### config.mk
export PLATFORM = asap7
export DESIGN_NAME = lname_mbus_master_pwr_seq_flat
export DESIGN_NICKNAME = d
export VERILOG_FILES = /design/src/rtl/lname_mbus_master_pwr_seq_if.sv /design/src/rtl/lname_mbus_master_pwr_seq.sv /design/src/flat_wrapper.sv
export SDC_FILE = /design/constraint.sdc
export NUM_CORES = 1
export LEC_CHECK = 0
export CORE_ASPECT_RATIO = 0.8
export CORE_MARGIN = 2.5
export CORE_UTILIZATION = 31
export CORNER = BC
export CTS_BUF_LIST = BUFx4_ASAP7_75t_R BUFx8_ASAP7_75t_R
export CTS_CLUSTER_DIAMETER = 10
export DETAILED_ROUTE_END_ITERATION = 8
export DONT_BUFFER_PORTS = 1
export PLACE_DENSITY = 0.54
export SLEW_MARGIN = 20
export SYNTH_ARGS = -nofsm -noshare
export SYNTH_HDL_FRONTEND = slang
export SYNTH_SLANG_ARGS = --single-unit
### constraint.sdc
# times in ps, capacitances in fF
create_clock -name CLK -period 190 [get_ports CLK]
set_clock_uncertainty 10 [all_clocks]
set_input_delay 9.5 -clock CLK [delete_from_list [all_inputs] [get_ports CLK]]
set_output_delay 9.5 -clock CLK [all_outputs]
set_load 2 [all_outputs]
### src/rtl/lname_mbus_master_pwr_seq_if.sv
// Bus-side signal bundle for the MBus master power/wire controller.
// master modport: seen from the controller (lname_mbus_master_pwr_seq).
// slave modport : seen from the environment that drives requests and bus wires.
// Signals:
//   CIN, DIN                 bus clock/data in
//   COUT_FROM_BUS/DOUT_FROM_BUS  clock/data from the bus controller
//   COUT, DOUT               gated bus clock/data out
//   SLEEP_REQ   [NUM_SLP]    sleep requests (level, OR-combined)
//   WAKEUP_REQ  [NUM_WAK]    wakeup requests (level)
//   WAKEUP_MASK [NUM_WAK]    1 = channel ignored
//   MBC_ISOLATE/_B, MBC_RESET/_B, MBC_SLEEP/_B  power-domain controls
//   CLR_EXT_INT, EXTERNAL_INT, WAKE_SRC         interrupt handshake
//   SEQ_BUSY, LRC_SLEEP, MBUS_BUSY              status
interface lname_mbus_master_pwr_seq_if #(
  parameter int NUM_SLP = 2,
  parameter int NUM_WAK = 4
);
  logic               CIN;
  logic               DIN;
  logic               COUT_FROM_BUS;
  logic               DOUT_FROM_BUS;
  logic               COUT;
  logic               DOUT;
  logic [NUM_SLP-1:0] SLEEP_REQ;
  logic [NUM_WAK-1:0] WAKEUP_REQ;
  logic [NUM_WAK-1:0] WAKEUP_MASK;
  logic               MBC_ISOLATE;
  logic               MBC_ISOLATE_B;
  logic               MBC_RESET;
  logic               MBC_RESET_B;
  logic               MBC_SLEEP;
  logic               MBC_SLEEP_B;
  logic               CLR_EXT_INT;
  logic               EXTERNAL_INT;
  logic [NUM_WAK-1:0] WAKE_SRC;
  logic               SEQ_BUSY;
  logic               LRC_SLEEP;
  logic               MBUS_BUSY;

  modport master (
    input  CIN, DIN, COUT_FROM_BUS, DOUT_FROM_BUS,
    input  SLEEP_REQ, WAKEUP_REQ, WAKEUP_MASK,
    input  CLR_EXT_INT, LRC_SLEEP, MBUS_BUSY,
    output COUT, DOUT,
    output MBC_ISOLATE, MBC_ISOLATE_B, MBC_RESET, MBC_RESET_B,
    output MBC_SLEEP, MBC_SLEEP_B,
    output EXTERNAL_INT, WAKE_SRC, SEQ_BUSY
  );

  modport slave (
    output CIN, DIN, COUT_FROM_BUS, DOUT_FROM_BUS,
    output SLEEP_REQ, WAKEUP_REQ, WAKEUP_MASK,
    output CLR_EXT_INT, LRC_SLEEP, MBUS_BUSY,
    input  COUT, DOUT,
    input  MBC_ISOLATE, MBC_ISOLATE_B, MBC_RESET, MBC_RESET_B,
    input  MBC_SLEEP, MBC_SLEEP_B,
    input  EXTERNAL_INT, WAKE_SRC, SEQ_BUSY
  );
endinterface

### src/rtl/lname_mbus_master_pwr_seq.sv
// MBus master power/wire controller for the always-on domain.
// Sequences MBC_SLEEP/ISOLATE/RESET with programmable step delays, latches
// which unmasked wakeup channel raised the external interrupt, and gates the
// bus clock/data outputs (including the DOUT-low wake pulse).
// Ports:
//   CLK               master clock
//   rst_tran_to_wake  asynchronous, active-high reset
//   bus               lname_mbus_master_pwr_seq_if.master (all bus/handshake signals)
//
// state      | meaning
// -----------+-----------------------------------------------
// ST_SLEEP   | domain powered off, isolated, held in reset
// ST_UNSLEEP | power on, waiting ISO_DLY before isolation release
// ST_UNISO   | isolation released, waiting RST_DLY before reset release
// ST_ACTIVE  | domain running
// ST_ISO     | isolated + reset, waiting SLP_DLY before power off
module lname_mbus_master_pwr_seq #(
  parameter int NUM_SLP = 2,
  parameter int NUM_WAK = 4,
  parameter int ISO_DLY = 1,
  parameter int RST_DLY = 1,
  parameter int SLP_DLY = 1
) (
  input  logic                          CLK,
  input  logic                          rst_tran_to_wake,
  lname_mbus_master_pwr_seq_if.master   bus
);

  localparam int MAX_DLY = (ISO_DLY > RST_DLY) ?
                           ((ISO_DLY > SLP_DLY) ? ISO_DLY : SLP_DLY) :
                           ((RST_DLY > SLP_DLY) ? RST_DLY : SLP_DLY);
  localparam int CW = $clog2(MAX_DLY + 1);

  // A step of D cycles expires when the counter (cleared on entry) reaches D-1.
  localparam logic [CW-1:0] ISO_LAST = CW'(ISO_DLY - 1);
  localparam logic [CW-1:0] RST_LAST = CW'(RST_DLY - 1);
  localparam logic [CW-1:0] SLP_LAST = CW'(SLP_DLY - 1);

  typedef enum logic [2:0] {
    ST_SLEEP   = 3'd0,
    ST_UNSLEEP = 3'd1,
    ST_UNISO   = 3'd2,
    ST_ACTIVE  = 3'd3,
    ST_ISO     = 3'd4
  } state_t;

  state_t               state;
  state_t               nxt;
  logic [CW-1:0]        cnt;
  logic                 sleep_q;
  logic                 iso_q;
  logic                 rst_q;
  logic                 timed;

  logic [NUM_SLP-1:0]   slp_req;
  logic [NUM_WAK-1:0]   wak_live;
  logic                 int_busy;
  logic                 int_prev;
  logic                 int_rise;
  logic                 int_clr;
  logic                 ext_int_dout;
  logic                 ext_int_q;
  logic [NUM_WAK-1:0]   wake_src_q;

  assign slp_req = bus.SLEEP_REQ;
  assign timed   = (state == ST_UNSLEEP) || (state == ST_UNISO) || (state == ST_ISO);

  always_comb begin
    nxt = state;
    case (state)
      ST_SLEEP:   if (!bus.DIN)        nxt = ST_UNSLEEP;
      ST_UNSLEEP: if (cnt == ISO_LAST) nxt = ST_UNISO;
      ST_UNISO:   if (cnt == RST_LAST) nxt = ST_ACTIVE;
      ST_ACTIVE:  if (|slp_req)        nxt = ST_ISO;
      // A wake during the power-down wait wins over the delay expiring.
      ST_ISO: begin
        if (!bus.DIN)              nxt = ST_UNISO;
        else if (cnt == SLP_LAST)  nxt = ST_SLEEP;
      end
      default:                     nxt = ST_SLEEP;
    endcase
  end

  // Outputs are loaded from the next state so they change on state entry.
  always_ff @(posedge CLK or posedge rst_tran_to_wake) begin
    if (rst_tran_to_wake) begin
      state   <= ST_SLEEP;
      cnt     <= '0;
      sleep_q <= 1'b1;
      iso_q   <= 1'b1;
      rst_q   <= 1'b1;
    end else begin
      state <= nxt;
      if (nxt != state)
        cnt <= '0;
      else if (timed)
        cnt <= cnt + CW'(1);
      case (nxt)
        ST_SLEEP:   begin sleep_q <= 1'b1; iso_q <= 1'b1; rst_q <= 1'b1; end
        ST_UNSLEEP: begin sleep_q <= 1'b0; iso_q <= 1'b1; rst_q <= 1'b1; end
        ST_UNISO:   begin sleep_q <= 1'b0; iso_q <= 1'b0; rst_q <= 1'b1; end
        ST_ACTIVE:  begin sleep_q <= 1'b0; iso_q <= 1'b0; rst_q <= 1'b0; end
        ST_ISO:     begin sleep_q <= 1'b0; iso_q <= 1'b1; rst_q <= 1'b1; end
        default:    begin sleep_q <= 1'b1; iso_q <= 1'b1; rst_q <= 1'b1; end
      endcase
    end
  end

  // Bus activity only blocks the interrupt while the controller is out of reset.
  assign wak_live = bus.WAKEUP_REQ & ~bus.WAKEUP_MASK;
  assign int_busy = (|wak_live) & ~(bus.MBUS_BUSY & ~rst_q) & bus.LRC_SLEEP;
  assign int_rise = int_busy & ~int_prev;
  assign int_clr  = bus.CLR_EXT_INT & ~iso_q;

  always_ff @(posedge CLK or posedge rst_tran_to_wake) begin
    if (rst_tran_to_wake) begin
      int_prev     <= 1'b0;
      ext_int_dout <= 1'b0;
      ext_int_q    <= 1'b0;
      wake_src_q   <= '0;
    end else begin
      int_prev <= int_busy;
      if (int_rise)
        ext_int_dout <= 1'b1;
      else if (!bus.CIN)
        ext_int_dout <= 1'b0;
      // A new interrupt on the clearing edge must not be lost.
      if (int_rise) begin
        ext_int_q  <= 1'b1;
        wake_src_q <= wake_src_q | wak_live;
      end else if (int_clr) begin
        ext_int_q  <= 1'b0;
        wake_src_q <= '0;
      end
    end
  end

  assign bus.MBC_ISOLATE   = iso_q;
  assign bus.MBC_ISOLATE_B = ~iso_q;
  assign bus.MBC_RESET     = rst_q;
  assign bus.MBC_RESET_B   = ~rst_q;
  assign bus.MBC_SLEEP     = sleep_q & bus.DIN;
  assign bus.MBC_SLEEP_B   = ~(sleep_q & bus.DIN);
  assign bus.EXTERNAL_INT  = ext_int_q;
  assign bus.WAKE_SRC      = wake_src_q;
  assign bus.SEQ_BUSY      = timed;

  assign bus.COUT = rst_tran_to_wake | iso_q | bus.COUT_FROM_BUS;
  assign bus.DOUT = rst_tran_to_wake ? 1'b1 :
                    ext_int_dout     ? 1'b0 :
                    iso_q            ? 1'b1 : bus.DOUT_FROM_BUS;

endmodule
### src/flat_wrapper.sv
// flat-port wrapper written by rule: the top's interface ports become plain ports
module lname_mbus_master_pwr_seq_flat 
#(
  parameter int NUM_SLP = 2,
  parameter int NUM_WAK = 4,
  parameter int ISO_DLY = 1,
  parameter int RST_DLY = 1,
  parameter int SLP_DLY = 1
)
  (CLK, rst_tran_to_wake, bus_CIN, bus_DIN, bus_COUT_FROM_BUS, bus_DOUT_FROM_BUS, bus_SLEEP_REQ, bus_WAKEUP_REQ, bus_WAKEUP_MASK, bus_CLR_EXT_INT, bus_LRC_SLEEP, bus_MBUS_BUSY, bus_COUT, bus_DOUT, bus_MBC_ISOLATE, bus_MBC_ISOLATE_B, bus_MBC_RESET, bus_MBC_RESET_B, bus_MBC_SLEEP, bus_MBC_SLEEP_B, bus_EXTERNAL_INT, bus_WAKE_SRC, bus_SEQ_BUSY);
  lname_mbus_master_pwr_seq_if #(.NUM_SLP(NUM_SLP), .NUM_WAK(NUM_WAK)) bus_i ();
  input  logic CLK;
  input  logic rst_tran_to_wake;
  input wire logic [$bits(bus_i.CIN)-1:0] bus_CIN;
  input wire logic [$bits(bus_i.DIN)-1:0] bus_DIN;
  input wire logic [$bits(bus_i.COUT_FROM_BUS)-1:0] bus_COUT_FROM_BUS;
  input wire logic [$bits(bus_i.DOUT_FROM_BUS)-1:0] bus_DOUT_FROM_BUS;
  input wire logic [$bits(bus_i.SLEEP_REQ)-1:0] bus_SLEEP_REQ;
  input wire logic [$bits(bus_i.WAKEUP_REQ)-1:0] bus_WAKEUP_REQ;
  input wire logic [$bits(bus_i.WAKEUP_MASK)-1:0] bus_WAKEUP_MASK;
  input wire logic [$bits(bus_i.CLR_EXT_INT)-1:0] bus_CLR_EXT_INT;
  input wire logic [$bits(bus_i.LRC_SLEEP)-1:0] bus_LRC_SLEEP;
  input wire logic [$bits(bus_i.MBUS_BUSY)-1:0] bus_MBUS_BUSY;
  output wire logic [$bits(bus_i.COUT)-1:0] bus_COUT;
  output wire logic [$bits(bus_i.DOUT)-1:0] bus_DOUT;
  output wire logic [$bits(bus_i.MBC_ISOLATE)-1:0] bus_MBC_ISOLATE;
  output wire logic [$bits(bus_i.MBC_ISOLATE_B)-1:0] bus_MBC_ISOLATE_B;
  output wire logic [$bits(bus_i.MBC_RESET)-1:0] bus_MBC_RESET;
  output wire logic [$bits(bus_i.MBC_RESET_B)-1:0] bus_MBC_RESET_B;
  output wire logic [$bits(bus_i.MBC_SLEEP)-1:0] bus_MBC_SLEEP;
  output wire logic [$bits(bus_i.MBC_SLEEP_B)-1:0] bus_MBC_SLEEP_B;
  output wire logic [$bits(bus_i.EXTERNAL_INT)-1:0] bus_EXTERNAL_INT;
  output wire logic [$bits(bus_i.WAKE_SRC)-1:0] bus_WAKE_SRC;
  output wire logic [$bits(bus_i.SEQ_BUSY)-1:0] bus_SEQ_BUSY;
  assign bus_i.CIN = bus_CIN;
  assign bus_i.DIN = bus_DIN;
  assign bus_i.COUT_FROM_BUS = bus_COUT_FROM_BUS;
  assign bus_i.DOUT_FROM_BUS = bus_DOUT_FROM_BUS;
  assign bus_i.SLEEP_REQ = bus_SLEEP_REQ;
  assign bus_i.WAKEUP_REQ = bus_WAKEUP_REQ;
  assign bus_i.WAKEUP_MASK = bus_WAKEUP_MASK;
  assign bus_i.CLR_EXT_INT = bus_CLR_EXT_INT;
  assign bus_i.LRC_SLEEP = bus_LRC_SLEEP;
  assign bus_i.MBUS_BUSY = bus_MBUS_BUSY;
  assign bus_COUT = bus_i.COUT;
  assign bus_DOUT = bus_i.DOUT;
  assign bus_MBC_ISOLATE = bus_i.MBC_ISOLATE;
  assign bus_MBC_ISOLATE_B = bus_i.MBC_ISOLATE_B;
  assign bus_MBC_RESET = bus_i.MBC_RESET;
  assign bus_MBC_RESET_B = bus_i.MBC_RESET_B;
  assign bus_MBC_SLEEP = bus_i.MBC_SLEEP;
  assign bus_MBC_SLEEP_B = bus_i.MBC_SLEEP_B;
  assign bus_EXTERNAL_INT = bus_i.EXTERNAL_INT;
  assign bus_WAKE_SRC = bus_i.WAKE_SRC;
  assign bus_SEQ_BUSY = bus_i.SEQ_BUSY;
  lname_mbus_master_pwr_seq #(.NUM_SLP(NUM_SLP), .NUM_WAK(NUM_WAK), .ISO_DLY(ISO_DLY), .RST_DLY(RST_DLY), .SLP_DLY(SLP_DLY)) u_core (.CLK(CLK), .rst_tran_to_wake(rst_tran_to_wake), .bus(bus_i));
endmodule
==> summary.md, run 1 <==
| Metric | Value |
|---|---|
| Status | `finished, final reports clean` |
| Final Cycle Share | `0.961` |
| Post-synth top cells | `INVx1, DFFASRHQNx1, AO21x1, AND2x2, NAND2x1` |
| Reg2reg setup slack | `8 ps` |
| Postcts setup bufs | `0` |
| All-layer global routing usage | `0.0307` |
| Most used cell, CP | `BUFx2` |
| Worst reg2reg path startpoint | `u_core.state[0]` |
| Layout Nets | `159` |
| Hold_buf cts | `33` |
| Max cap viols | `0` |
| Setup Viol. Count Final | `0` |
| M3 WL | `140 microns` |
| Peak VDD IR | `8.77 mV` |
| Library cells used by synthesis | `25` |
| Syn Area/Cell | `0.134 sq um` |
| Synth warn | `1` |
| CP top delay family | `flip-flops` |
| Die X | `12.1 microns` |
| Die ar. | `128 sq um` |
| Initial Util | `0.328` |
| CTS Buf Count | `3` |
| M4 WL | `38 microns` |
| Area of the multi-input gates | `5.41 sq um` |
| Number of cells on the worst reg-to-reg path | `6` |
| Share of layout cells above drive strength 1 | `0.417` |
| # resized after CTS | `0` |
| CTS Buffer Depth | `2` |
| Pwr per Cell Area | `40,100 nW/um^2` |
| Reg clk slew, reported paths | `14 ps` |
| M2 WL | `102 microns` |
| Largest area contributor in the netlist | `DFFASRHQNx1` |
| Worst path buffer plus inverter count | `3` |
| CTS H-tree lvls | `1` |
| I/O pins | `33` |
| WS Path Type | `register to register` |
| Port bufs | `0` |
| Drt first pass iters | `2` |
| Top_reg_cell synth | `DFFASRHQNx1` |
| Clock sinks | `14` |
| Critical-path top delay cell | `DFFASRHQNx1` |
| Sequential area share after synthesis | `0.430` |
| Synth top area cells | `DFFASRHQNx1, INVx1, AO21x1` |
| ANT nets after route | `0` |
| Register area | `5.31 sq um` |
| First-pass GRT wire length | `503 microns` |
| Crit-path max FO | `10` |
| Max Slew Vio Count | `0` |
| Final hold vios | `0` |
| Dpl hpwl | `236 microns` |
| Largest stage delay on the critical path | `65 ps` |
| Largest net degree at the start of global routing | `15` |
| RePlAce Congestion | `0.512` |
| CTS Root Cell | `BUFx4` |
| Critical Path Source Type | `register` |
| Grt ovf | `0` |
| Pwr Total | `0.663 mW` |
| # diodes | `0` |
| Drt total wl | `310 microns` |
| DR vias/cell | `5.41` |
| Routed WL per cell | `1.73 microns` |
| Area delta synth->final | `34.0%` |
| LEAKAGE | `7.84 nW` |
| Rel. slew slack | `0.805` |
| R2r endpoint | `u_core.cnt` |
| Die Height | `10.6 microns` |
| Mapped Cells | `92` |
| Hold path cells | `4` |
| Setup_tns | `0 ps` |
| Min Tclk post-route | `182 ps` |
| Fillers | `193` |
| Synth Register Bits | `14` |
| # rows | `20` |
| Post-synth top area share | `0.430` |
| Slew @ Worst Pin | `62.4 ps` |
| Arrival time at the worst endpoint | `197 ps` |
| RSZ-0062 raised after global routing | `no` |
| Residual DRC | `0` |
| CP cell instances | `AND3x1, BUFx2, AO21x1, BUFx2, AND3x1, BUFx2` |
| Clk Latency, worst-skew pair | `37 ps` |
| Asr flop ratio synth | `1.00` |
| Number of global-route vias before repair | `985` |
| CTS tree | `done` |
| Via count | `969` |
| Mapped cell area | `12.3 sq um` |
| Max frequency | `5.48 GHz` |
| Req. time, crit path | `204 ps` |
| Worst hold path class | `input port to register` |
| Crit path capture type | `register` |
| Initial DRC Count | `11` |
| Core region area | `37.6 sq um` |
| WHS Endpoint | `u_core.bus.EXTERNAL_INT` |
| Most common cell in the synthesized netlist | `INVx1` |
| Hold Startpoint | `bus_CLR_EXT_INT` |
## worst min-delay path: stages
cell	delay [ps]
BUFx2	10
AND2x2	20
NOR2x1	8
AO21x1	13
## metrics by stage
step	setup WS (ps)	hold slack (ps)	cells	cell area (sq um)	utilization
finish	7.50	2.21	179	16.5	0.440
global route	4.37	3.04	179	16.5	0.440
CTS	9.80	0.665	179	16.5	0.440
detailed placement	17.7	3.81	142	13.6	0.363
global placement	19.6	3.67	142	13.6	0.363
floorplan	24.1	2.90	105	12.9	-
## per-layer routing
metal  share of wire  track usage
M7                 0            0
M6                 0            0
M5             0.090       0.0152
M4              0.12       0.0231
M3              0.45       0.0570
M2              0.33       0.0563
## worst max-delay path by stage
| stage | to | start | slack (ps) | depth (start not counted) |
|---|---|---|---|---|
| floorplan | u_core.bus.MBC_RESET | u_core.state[1] | 24 | 5 |
| global placement | u_core.bus.MBC_RESET | u_core.state[0] | 20 | 3 |
| detailed placement | u_core.bus.MBC_RESET | u_core.state[0] | 18 | 3 |
| CTS | u_core.cnt | u_core.state[0] | 10 | 6 |
| global route | u_core.cnt | u_core.state[0] | 4 | 6 |
| finish | u_core.cnt | u_core.state[0] | 8 | 6 |
## state kept, by name (all words and copies together), names as in the netlist
signal / count
u_core.sleep_q: 1
u_core.ext_int_dout: 1
u_core.bus.MBC_ISOLATE: 1
u_core.bus.MBC_RESET: 1
u_core.bus.WAKE_SRC: 4
u_core.cnt: 1
u_core.state: 3
u_core.bus.EXTERNAL_INT: 1
u_core.int_prev: 1
## cell type report
cell class,instances,area share
multi-input combinational,50,0.327
sequential,14,0.321
timing repair buffer,35,0.156
tap,40,0.0705
inverter,22,0.0591
tie,14,0.0370
clock buffer,4,0.0291
## layout by cell type (no fill, tap or decap)
master       instances
BUFx2               33
INVx1               21
DFFASRHQNx1         14
TIEHIx1             14
AO21x1               8
AND2x2               7
NAND2x1              6
OAI22x1              4
AO22x1               3
OA211x2              3
NOR2x1               3
AND3x1               3
BUFx4                3
AND4x2               2
OR3x1                2
OA21x2               2
BUFx3                2
NAND3x1              1
INVx2                1
AO221x1              1
AO32x1               1
NAND2x2              1
XOR2x2               1
OR2x2                1
NOR3x2               1
BUFx8                1
## power breakdown
part           internal [mW]  switching, mW  leakage (nW)
combinational          0.174          0.168          5.83
sequential             0.172         0.0504          1.63
clock                 0.0613         0.0377         0.381
total                  0.407          0.256          7.84
## cell families (layout without fill, tap and decap cells)
logic type / count (synthesis) / after routing / share of synthesized area
other cells: 1 / 14 / 0.00355
flops: 14 / 14 / 0.430
buf+inv: 27 / 61 / 0.128
simple gates: 27 / 27 / 0.223
compound gates: 22 / 22 / 0.202
xor+xnor: 1 / 1 / 0.0130
Note: power is estimated with default switching activity, not from simulation.
==> run 2, diff against run 1 <==
clock period = 230 ps   (was 190 ps; I/O delays follow)
==> run 2 against run 1 <==
Combinational power is 23% lower; register-to-register slack better by 44 ps; sequential power is 14% lower; clock-buffer cell count stayed put; critical endpoint is now u_core.bus.MBC_RESET; largest cell class unchanged.
==> summary.md, run 2 (synthesis results as in run 1) <==
| Metric | Value |
|---|---|
| Pwr per Cell Area | `33,000 nW/um^2 (was 40,100 nW/um^2)` |
| Non-Filler Instances | `174 (was 179)` |
| Setup_tns | `0 ps (unchanged)` |
| Core region area | `37.6 sq um (unchanged)` |
| M4 WL | `32 microns (was 38 microns)` |
| # diodes | `0 (unchanged)` |
| Die Height | `10.6 microns (unchanged)` |
| Area of the multi-input gates | `5.41 sq um (unchanged)` |
| Status | `finished, final reports clean (unchanged)` |
| Number of global-route vias before repair | `903 (was 985)` |
| CTS Buf Count | `3 (unchanged)` |
| LEAKAGE | `7.48 nW (was 7.84 nW)` |
| ANT nets after route | `0 (unchanged)` |
| Share of layout cells above drive strength 1 | `0.396 (was 0.417)` |
| Initial Util | `0.328 (unchanged)` |
| Postcts setup bufs | `0 (unchanged)` |
| Reg clk slew, reported paths | `13 ps (was 14 ps)` |
| CTS tree | `done (unchanged)` |
| Largest net degree at the start of global routing | `15 (unchanged)` |
| Drt total wl | `286 microns (was 310 microns)` |
| RSZ-0062 raised after global routing | `no (unchanged)` |
| I/O pins | `33 (unchanged)` |
| Register area | `5.31 sq um (unchanged)` |
| Rel. slew slack | `0.812 (was 0.805)` |
| Critical-path top delay cell | `DFFASRHQNx1 (unchanged)` |
| M3 WL | `122 microns (was 140 microns)` |
| Layout Nets | `154 (was 159)` |
| Most frequent cells in the layout | `BUFx2, INVx1, DFFASRHQNx1, TIEHIx1, AO21x1 (unchanged)` |
| CP top delay family | `flip-flops (unchanged)` |
| All-layer global routing usage | `0.0277 (was 0.0307)` |
| CTS Root Cell | `BUFx4 (unchanged)` |
| Final instance area | `16.1 sq um (was 16.5 sq um)` |
| Dpl hpwl | `229 microns (was 236 microns)` |
| Largest stage delay on the critical path | `57 ps (was 65 ps)` |
| RePlAce Congestion | `0.506 (was 0.512)` |
| Max frequency | `5.59 GHz (was 5.48 GHz)` |
| First-pass GRT wire length | `446 microns (was 503 microns)` |
| Routed WL per cell | `1.64 microns (was 1.73 microns)` |
| Max cap viols | `0 (unchanged)` |
| M2 WL | `105 microns (was 102 microns)` |
| Peak VDD IR | `5.50 mV (was 8.77 mV)` |
| Port bufs | `0 (unchanged)` |
| Final hold vios | `0 (unchanged)` |
| CP cell instances | `INVx1, OA211x2, OR3x1, NAND2x2 (was AND3x1, BUFx2, AO21x1, BUFx2, AND3x1, BUFx2)` |
| WHS | `1.74 ps (was 2.21 ps)` |
| Drt first pass iters | `3 (was 2)` |
| Crit-path max FO | `7 (was 10)` |
| CTS H-tree lvls | `1 (unchanged)` |
| Crit path capture type | `register (unchanged)` |
| # rows | `20 (unchanged)` |
| Residual DRC | `0 (unchanged)` |
| Critical Path Source Type | `register (unchanged)` |
| Arrival time at the worst endpoint | `193 ps (was 197 ps)` |
| WS Path Type | `register to register (unchanged)` |
| CTS Buffer Depth | `2 (unchanged)` |
| Max Slew Vio Count | `0 (unchanged)` |
| Fillers | `195 (was 193)` |
| Slew @ Worst Pin | `60.0 ps (was 62.4 ps)` |
| Clk Latency, worst-skew pair | `36 ps (was 37 ps)` |
| Post-DP Area | `13.5 sq um (was 13.6 sq um)` |
| Req. time, crit path | `244 ps (was 204 ps)` |
| Via count | `935 (was 969)` |
| Worst path buffer plus inverter count | `1 (was 3)` |
| Clock sinks | `14 (unchanged)` |
| Area delta synth->final | `30.8% (was 34.0%)` |
| Initial DRC Count | `18 (was 11)` |
| Grt ovf | `0 (unchanged)` |
| Min Tclk post-route | `179 ps (was 182 ps)` |
| Setup Viol. Count Final | `0 (unchanged)` |
| Utilization after layout | `0.429 (was 0.440)` |
| Most common cell after layout, fill and taps aside | `BUFx2 (unchanged)` |
| Largest register FFs | `4 (unchanged)` |
| Die X | `12.1 microns (unchanged)` |
| Final Cycle Share | `0.778 (was 0.961)` |
| Worst hold path class | `input port to register (unchanged)` |
| Die ar. | `128 sq um (unchanged)` |
| DR vias/cell | `5.37 (was 5.41)` |
| Placed cell count | `140 (was 142)` |
## run 2: cell count changes in the layout (fill, tap and decap cells not counted), sizes merged
cell  before  now
BUF       39   34
## run 2: path summary, 6_finish.rpt
path / from / to / slack [ps] / cells after the start
setup / recovery: u_core.state[1] / u_core.bus.MBC_RESET / 51 / 4
hold / removal: bus_CIN / u_core.ext_int_dout / 2 / 4
setup reg to reg: u_core.state[1] / u_core.bus.MBC_RESET / 51 / 4
hold reg to reg: u_core.bus.EXTERNAL_INT / u_core.bus.EXTERNAL_INT / 44 / 2
max in group asynchronous: rst_tran_to_wake / u_core.bus.MBC_RESET / 172 / 5
min in group asynchronous: rst_tran_to_wake / u_core.ext_int_dout / 9 / 5
## run 2: power by group
part	leakage, nW	internal, mW	switching, mW	total, mW
registers	1.63	0.142	0.0477	0.190
logic	5.47	0.135	0.128	0.263
clock network	0.381	0.0505	0.0291	0.0797
total	7.48	0.327	0.205	0.532
## run 2: worst reg2reg max path, stage delays in order (launching register included)
cell,delay (ps)
DFFASRHQNx1,57
INVx1,16
OA211x2,31
OR3x1,38
NAND2x2,16
## run 2: final cells by class
cell class                      count  share of cell area
Clock buffer                        4              0.0298
Tap cell                           40              0.0723
Multi-Input combinational cell     50               0.335
Inverter                           22              0.0605
Sequential cell                    14               0.329
Tie cell                           14              0.0379
Timing Repair Buffer               30               0.136
## run 2: metrics by stage
| step | setup WS (ps) | power [mW] |
|---|---|---|
| 2_1_floorplan | 64.1 | 0.429 |
| 3_3_place_gp | 53.8 | 0.412 |
| 3_5_place_dp | 52.7 | 0.413 |
| 4_1_cts | 51.6 | 0.537 |
| 5_1_grt | 47.0 | 0.554 |
| 6_report | 51.2 | 0.532 |
## run 2: per-layer routing
layer | share of wire | track usage
M2 | 0.37 | 0.0537
M3 | 0.43 | 0.0496
M4 | 0.11 | 0.0192
M5 | 0.087 | 0.0143
M6 | 0 | 0
M7 | 0 | 0
## run 2: repair_timing
item                      CTS  global route
hold buffers               30             0
gates resized for setup     0             0
hold endpoints to repair   24             0
==> run 3, diff against run 2 <==
ABC_AREA = 1   (was unset)
PLACE_DENSITY = 0.56   (was 0.54)
clock period = 150 ps   (was 230 ps; I/O delays follow)
==> run 3 against run 2 <==
The run now ends with negative setup slack unresolved; largest power group unchanged; die area rose by 9.1%; non-clock buffer count is 39 higher; design area is 37% higher; combinational power increased to 2.9 times the previous value; first-iteration DRC count rose by 67%; critical endpoint is now u_core.cnt; cell count rose by 33%; sequential share of layout area is 8.9 points lower; sequential cell count stayed put; critical path type unchanged; power grew 100%; fmax is 2.7% higher.
==> summary.md, run 3 <==
| Metric | Value |
|---|---|
| Synth top area cells | `DFFASRHQNx1, AOI21x1, NAND2x1 (was DFFASRHQNx1, INVx1, AO21x1)` |
| Core region area | `42.9 sq um (was 37.6 sq um)` |
| Initial Util | `0.336 (was 0.328)` |
| RSZ-0062 raised after global routing | `yes (was no)` |
| Min Tclk post-route | `174 ps (was 179 ps)` |
| CTS Root Cell | `BUFx4 (unchanged)` |
| CTS Buf Count | `3 (unchanged)` |
| Status | `finished, violations left (was finished, final reports clean)` |
| Slew @ Worst Pin | `61.3 ps (was 60.0 ps)` |
| Max Slew Vio Count | `0 (unchanged)` |
| Post-synth top area share | `0.369 (was 0.430)` |
| Largest area contributor in the netlist | `DFFASRHQNx1 (unchanged)` |
| Top_reg_cell synth | `DFFASRHQNx1 (unchanged)` |
| RePlAce Congestion | `0.515 (was 0.506)` |
| Crit path capture type | `register (unchanged)` |
| Post-synth top cells | `INVx1, DFFASRHQNx1, NAND2x1, NOR2x1, AOI21x1 (was INVx1, DFFASRHQNx1, AO21x1, AND2x2, NAND2x1)` |
| Asr flop ratio synth | `1.00 (unchanged)` |
| Initial DRC Count | `30 (was 18)` |
| Critical Path Source Type | `register (unchanged)` |
| Placed cell count | `176 (was 140)` |
| Dpl hpwl | `273 microns (was 229 microns)` |
| Mapped cell area | `14.4 sq um (was 12.3 sq um)` |
| WHS Endpoint | `u_core.bus.WAKE_SRC[3] (was u_core.ext_int_dout)` |
| Via count | `1,163 (was 935)` |
| I/O pins | `33 (unchanged)` |
| Final hold vios | `0 (unchanged)` |
| Synth Register Bits | `14 (unchanged)` |
| Pwr per Cell Area | `48,400 nW/um^2 (was 33,000 nW/um^2)` |
| Worst setup margin | `-24.2 ps (was 51.2 ps)` |
| Drt total wl | `350 microns (was 286 microns)` |
| Layout Nets | `211 (was 154)` |
| Most common cell after layout, fill and taps aside | `BUFx2 (unchanged)` |
| Largest net degree at the start of global routing | `13 (was 15)` |
| LEAKAGE | `12.4 nW (was 7.48 nW)` |
| WS Path Type | `register to register (unchanged)` |
| Max cap viols | `0 (unchanged)` |
| First-pass GRT wire length | `563 microns (was 446 microns)` |
| Hold path cells | `5 (was 4)` |
| ANT nets after route | `0 (unchanged)` |
| Rel. slew slack | `0.809 (was 0.812)` |
| # rows | `21 (was 20)` |
| Worst reg2reg path startpoint | `u_core.state[1] (unchanged)` |
| Library cells used by synthesis | `22 (was 25)` |
| CTS Buffer Depth | `2 (unchanged)` |
| Clk Latency, worst-skew pair | `36 ps (about the same)` |
| Grt ovf | `0 (unchanged)` |
| Most frequent cells in the layout | `BUFx2, BUFx3, INVx1 (was BUFx2, INVx1, DFFASRHQNx1, TIEHIx1, AO21x1)` |
| Area delta synth->final | `54.1% (was 30.8%)` |
| Synth warn | `1 (unchanged)` |
| CTS H-tree lvls | `1 (unchanged)` |
| Share of layout cells above drive strength 1 | `0.511 (was 0.396)` |
| Die ar. | `140 sq um (was 128 sq um)` |
| Worst hold path class | `input port to register (unchanged)` |
| Largest register FFs | `4 (unchanged)` |
| Residual DRC | `0 (unchanged)` |
| DP Worst Slack | `-11.4 ps (was 52.7 ps)` |
| Die Height | `11.1 microns (was 10.6 microns)` |
| Arrival time at the worst endpoint | `187 ps (was 193 ps)` |
| Syn Area/Cell | `0.133 sq um (was 0.134 sq um)` |
| CTS tree | `done (unchanged)` |
| Hold Startpoint | `bus_WAKEUP_MASK[3] (was bus_CIN)` |
| Die X | `12.6 microns (was 12.1 microns)` |
| Non-Filler Instances | `232 (was 174)` |
| # diodes | `0 (unchanged)` |
| Fillers | `222 (was 195)` |
| Reg clk slew, reported paths | `12 ps (was 13 ps)` |
| Routed WL per cell | `1.51 microns (was 1.64 microns)` |
| Mapped Cells | `108 (was 92)` |
| Max frequency | `5.74 GHz (was 5.59 GHz)` |
| Req. time, crit path | `163 ps (was 244 ps)` |
| Most common cell in the synthesized netlist | `INVx1 (unchanged)` |
| Sequential area share after synthesis | `0.369 (was 0.430)` |
| All-layer global routing usage | `0.0315 (was 0.0277)` |
| Number of global-route vias before repair | `1,159 (was 903)` |
| Crit-path max FO | `4 (was 7)` |
| Number of cells on the worst reg-to-reg path | `9 (was 4)` |
| Reg2reg setup slack | `-24 ps (was 51 ps)` |
| Port bufs | `0 (unchanged)` |
| Setup Viol. Count Final | `8 (was 0)` |
| Drt first pass iters | `2 (was 3)` |
| R2r endpoint | `u_core.cnt (was u_core.bus.MBC_RESET)` |
| Peak VDD IR | `11.4 mV (was 5.50 mV)` |
| DR vias/cell | `5.01 (was 5.37)` |
| Violated checks | `negative setup slack` |
| Final Cycle Share | `1.16 (was 0.778)` |
| Clock sinks | `14 (unchanged)` |
run 3: timing repair:
action | 4_1_cts | 5_1_grt
gates resized for setup | 8 | 1
hold endpoints to repair | 28 | 0
hold buffers | 42 | 0
endpoints found under the setup margin | 9 | 10
setup buffers | 6 | 5
pin swaps | 5 | 3
run 3: worst max-delay path: stages, from the launching register on:
cell and delay [ps]:
DFFASRHQNx1 39, BUFx3 20, INVx3 9, NAND2x2 8
BUFx3 17, OAI21x1 10, NAND2x1 14, NAND3x1 16
NAND2x1 8, NOR2x1 8
run 3: cell type report:
cell class | instances | area [sq um] | area share
Tie cell | 14 | 0.612 | 0.0276
Multi-Input combinational cell | 64 | 7.74 | 0.349
Tap cell | 42 | 1.22 | 0.0552
Inverter | 26 | 1.27 | 0.0572
Sequential cell | 14 | 5.31 | 0.239
Timing Repair Buffer | 69 | 5.72 | 0.258
Clock buffer | 3 | 0.306 | 0.0138
run 3: worst max path at each step:
stage	from	slack, ps	endpoint	depth (start not counted)
detailed placement	u_core.state[1]	-11	u_core.sleep_q	7
global placement	u_core.state[1]	-10	u_core.cnt	8
global route	u_core.state[1]	-30	bus_SEQ_BUSY	6
floorplan	u_core.state[1]	-17	u_core.bus.MBC_RESET	6
finish	u_core.state[1]	-24	u_core.cnt	9
CTS	u_core.state[1]	-25	bus_SEQ_BUSY	7
run 3: per-stage QoR:
| stage | util | power (mW) | area (sq um) | setup TNS (ps) | hold slack (ps) |
|---|---|---|---|---|---|
| after floorplan | - | 0.707 | 15.0 | -83.6 | -1.38 |
| after global placement | 0.405 | 0.833 | 17.4 | -41.3 | -5.96 |
| final | 0.517 | 1.07 | 22.2 | -139 | 1.72 |
| after CTS | 0.504 | 1.04 | 21.6 | -138 | 1.55 |
| after global routing | 0.517 | 1.12 | 22.2 | -190 | 1.96 |
| after detailed placement | 0.405 | 0.837 | 17.4 | -50.1 | -5.30 |
run 3: logic make-up (layout without fill, tap and decap cells):
group / after synthesis / in the layout / share of synthesized area
AND/OR/NAND/NOR: 41 / 41 / 0.336
AO/OA/AOI/OAI: 23 / 23 / 0.180
other: 1 / 14 / 0.00304
flip-flops: 14 / 14 / 0.369
buffers and inverters: 29 / 98 / 0.111
run 3: power breakdown:
| part | internal (mW) | total [mW] | leakage [nW] | switching [mW] |
|---|---|---|---|---|
| registers | 0.184 | 0.211 | 1.57 | 0.0265 |
| clock network | 0.0479 | 0.0891 | 0.228 | 0.0412 |
| logic | 0.347 | 0.773 | 10.6 | 0.426 |
| total | 0.579 | 1.07 | 12.4 | 0.494 |
run 3: metal layers:
| metal | vias up | track usage | wire length [microns] |
|---|---|---|---|
| M3 | 62 | 0.0561 | 150 |
| M2 | 607 | 0.0628 | 133 |
| M6 | 0 | 0 | 0 |
| M7 | - | 0 | 0 |
| M1 | 475 | - | - |
| M4 | 19 | 0.0176 | 36 |
| M5 | 0 | 0.0195 | 30 |
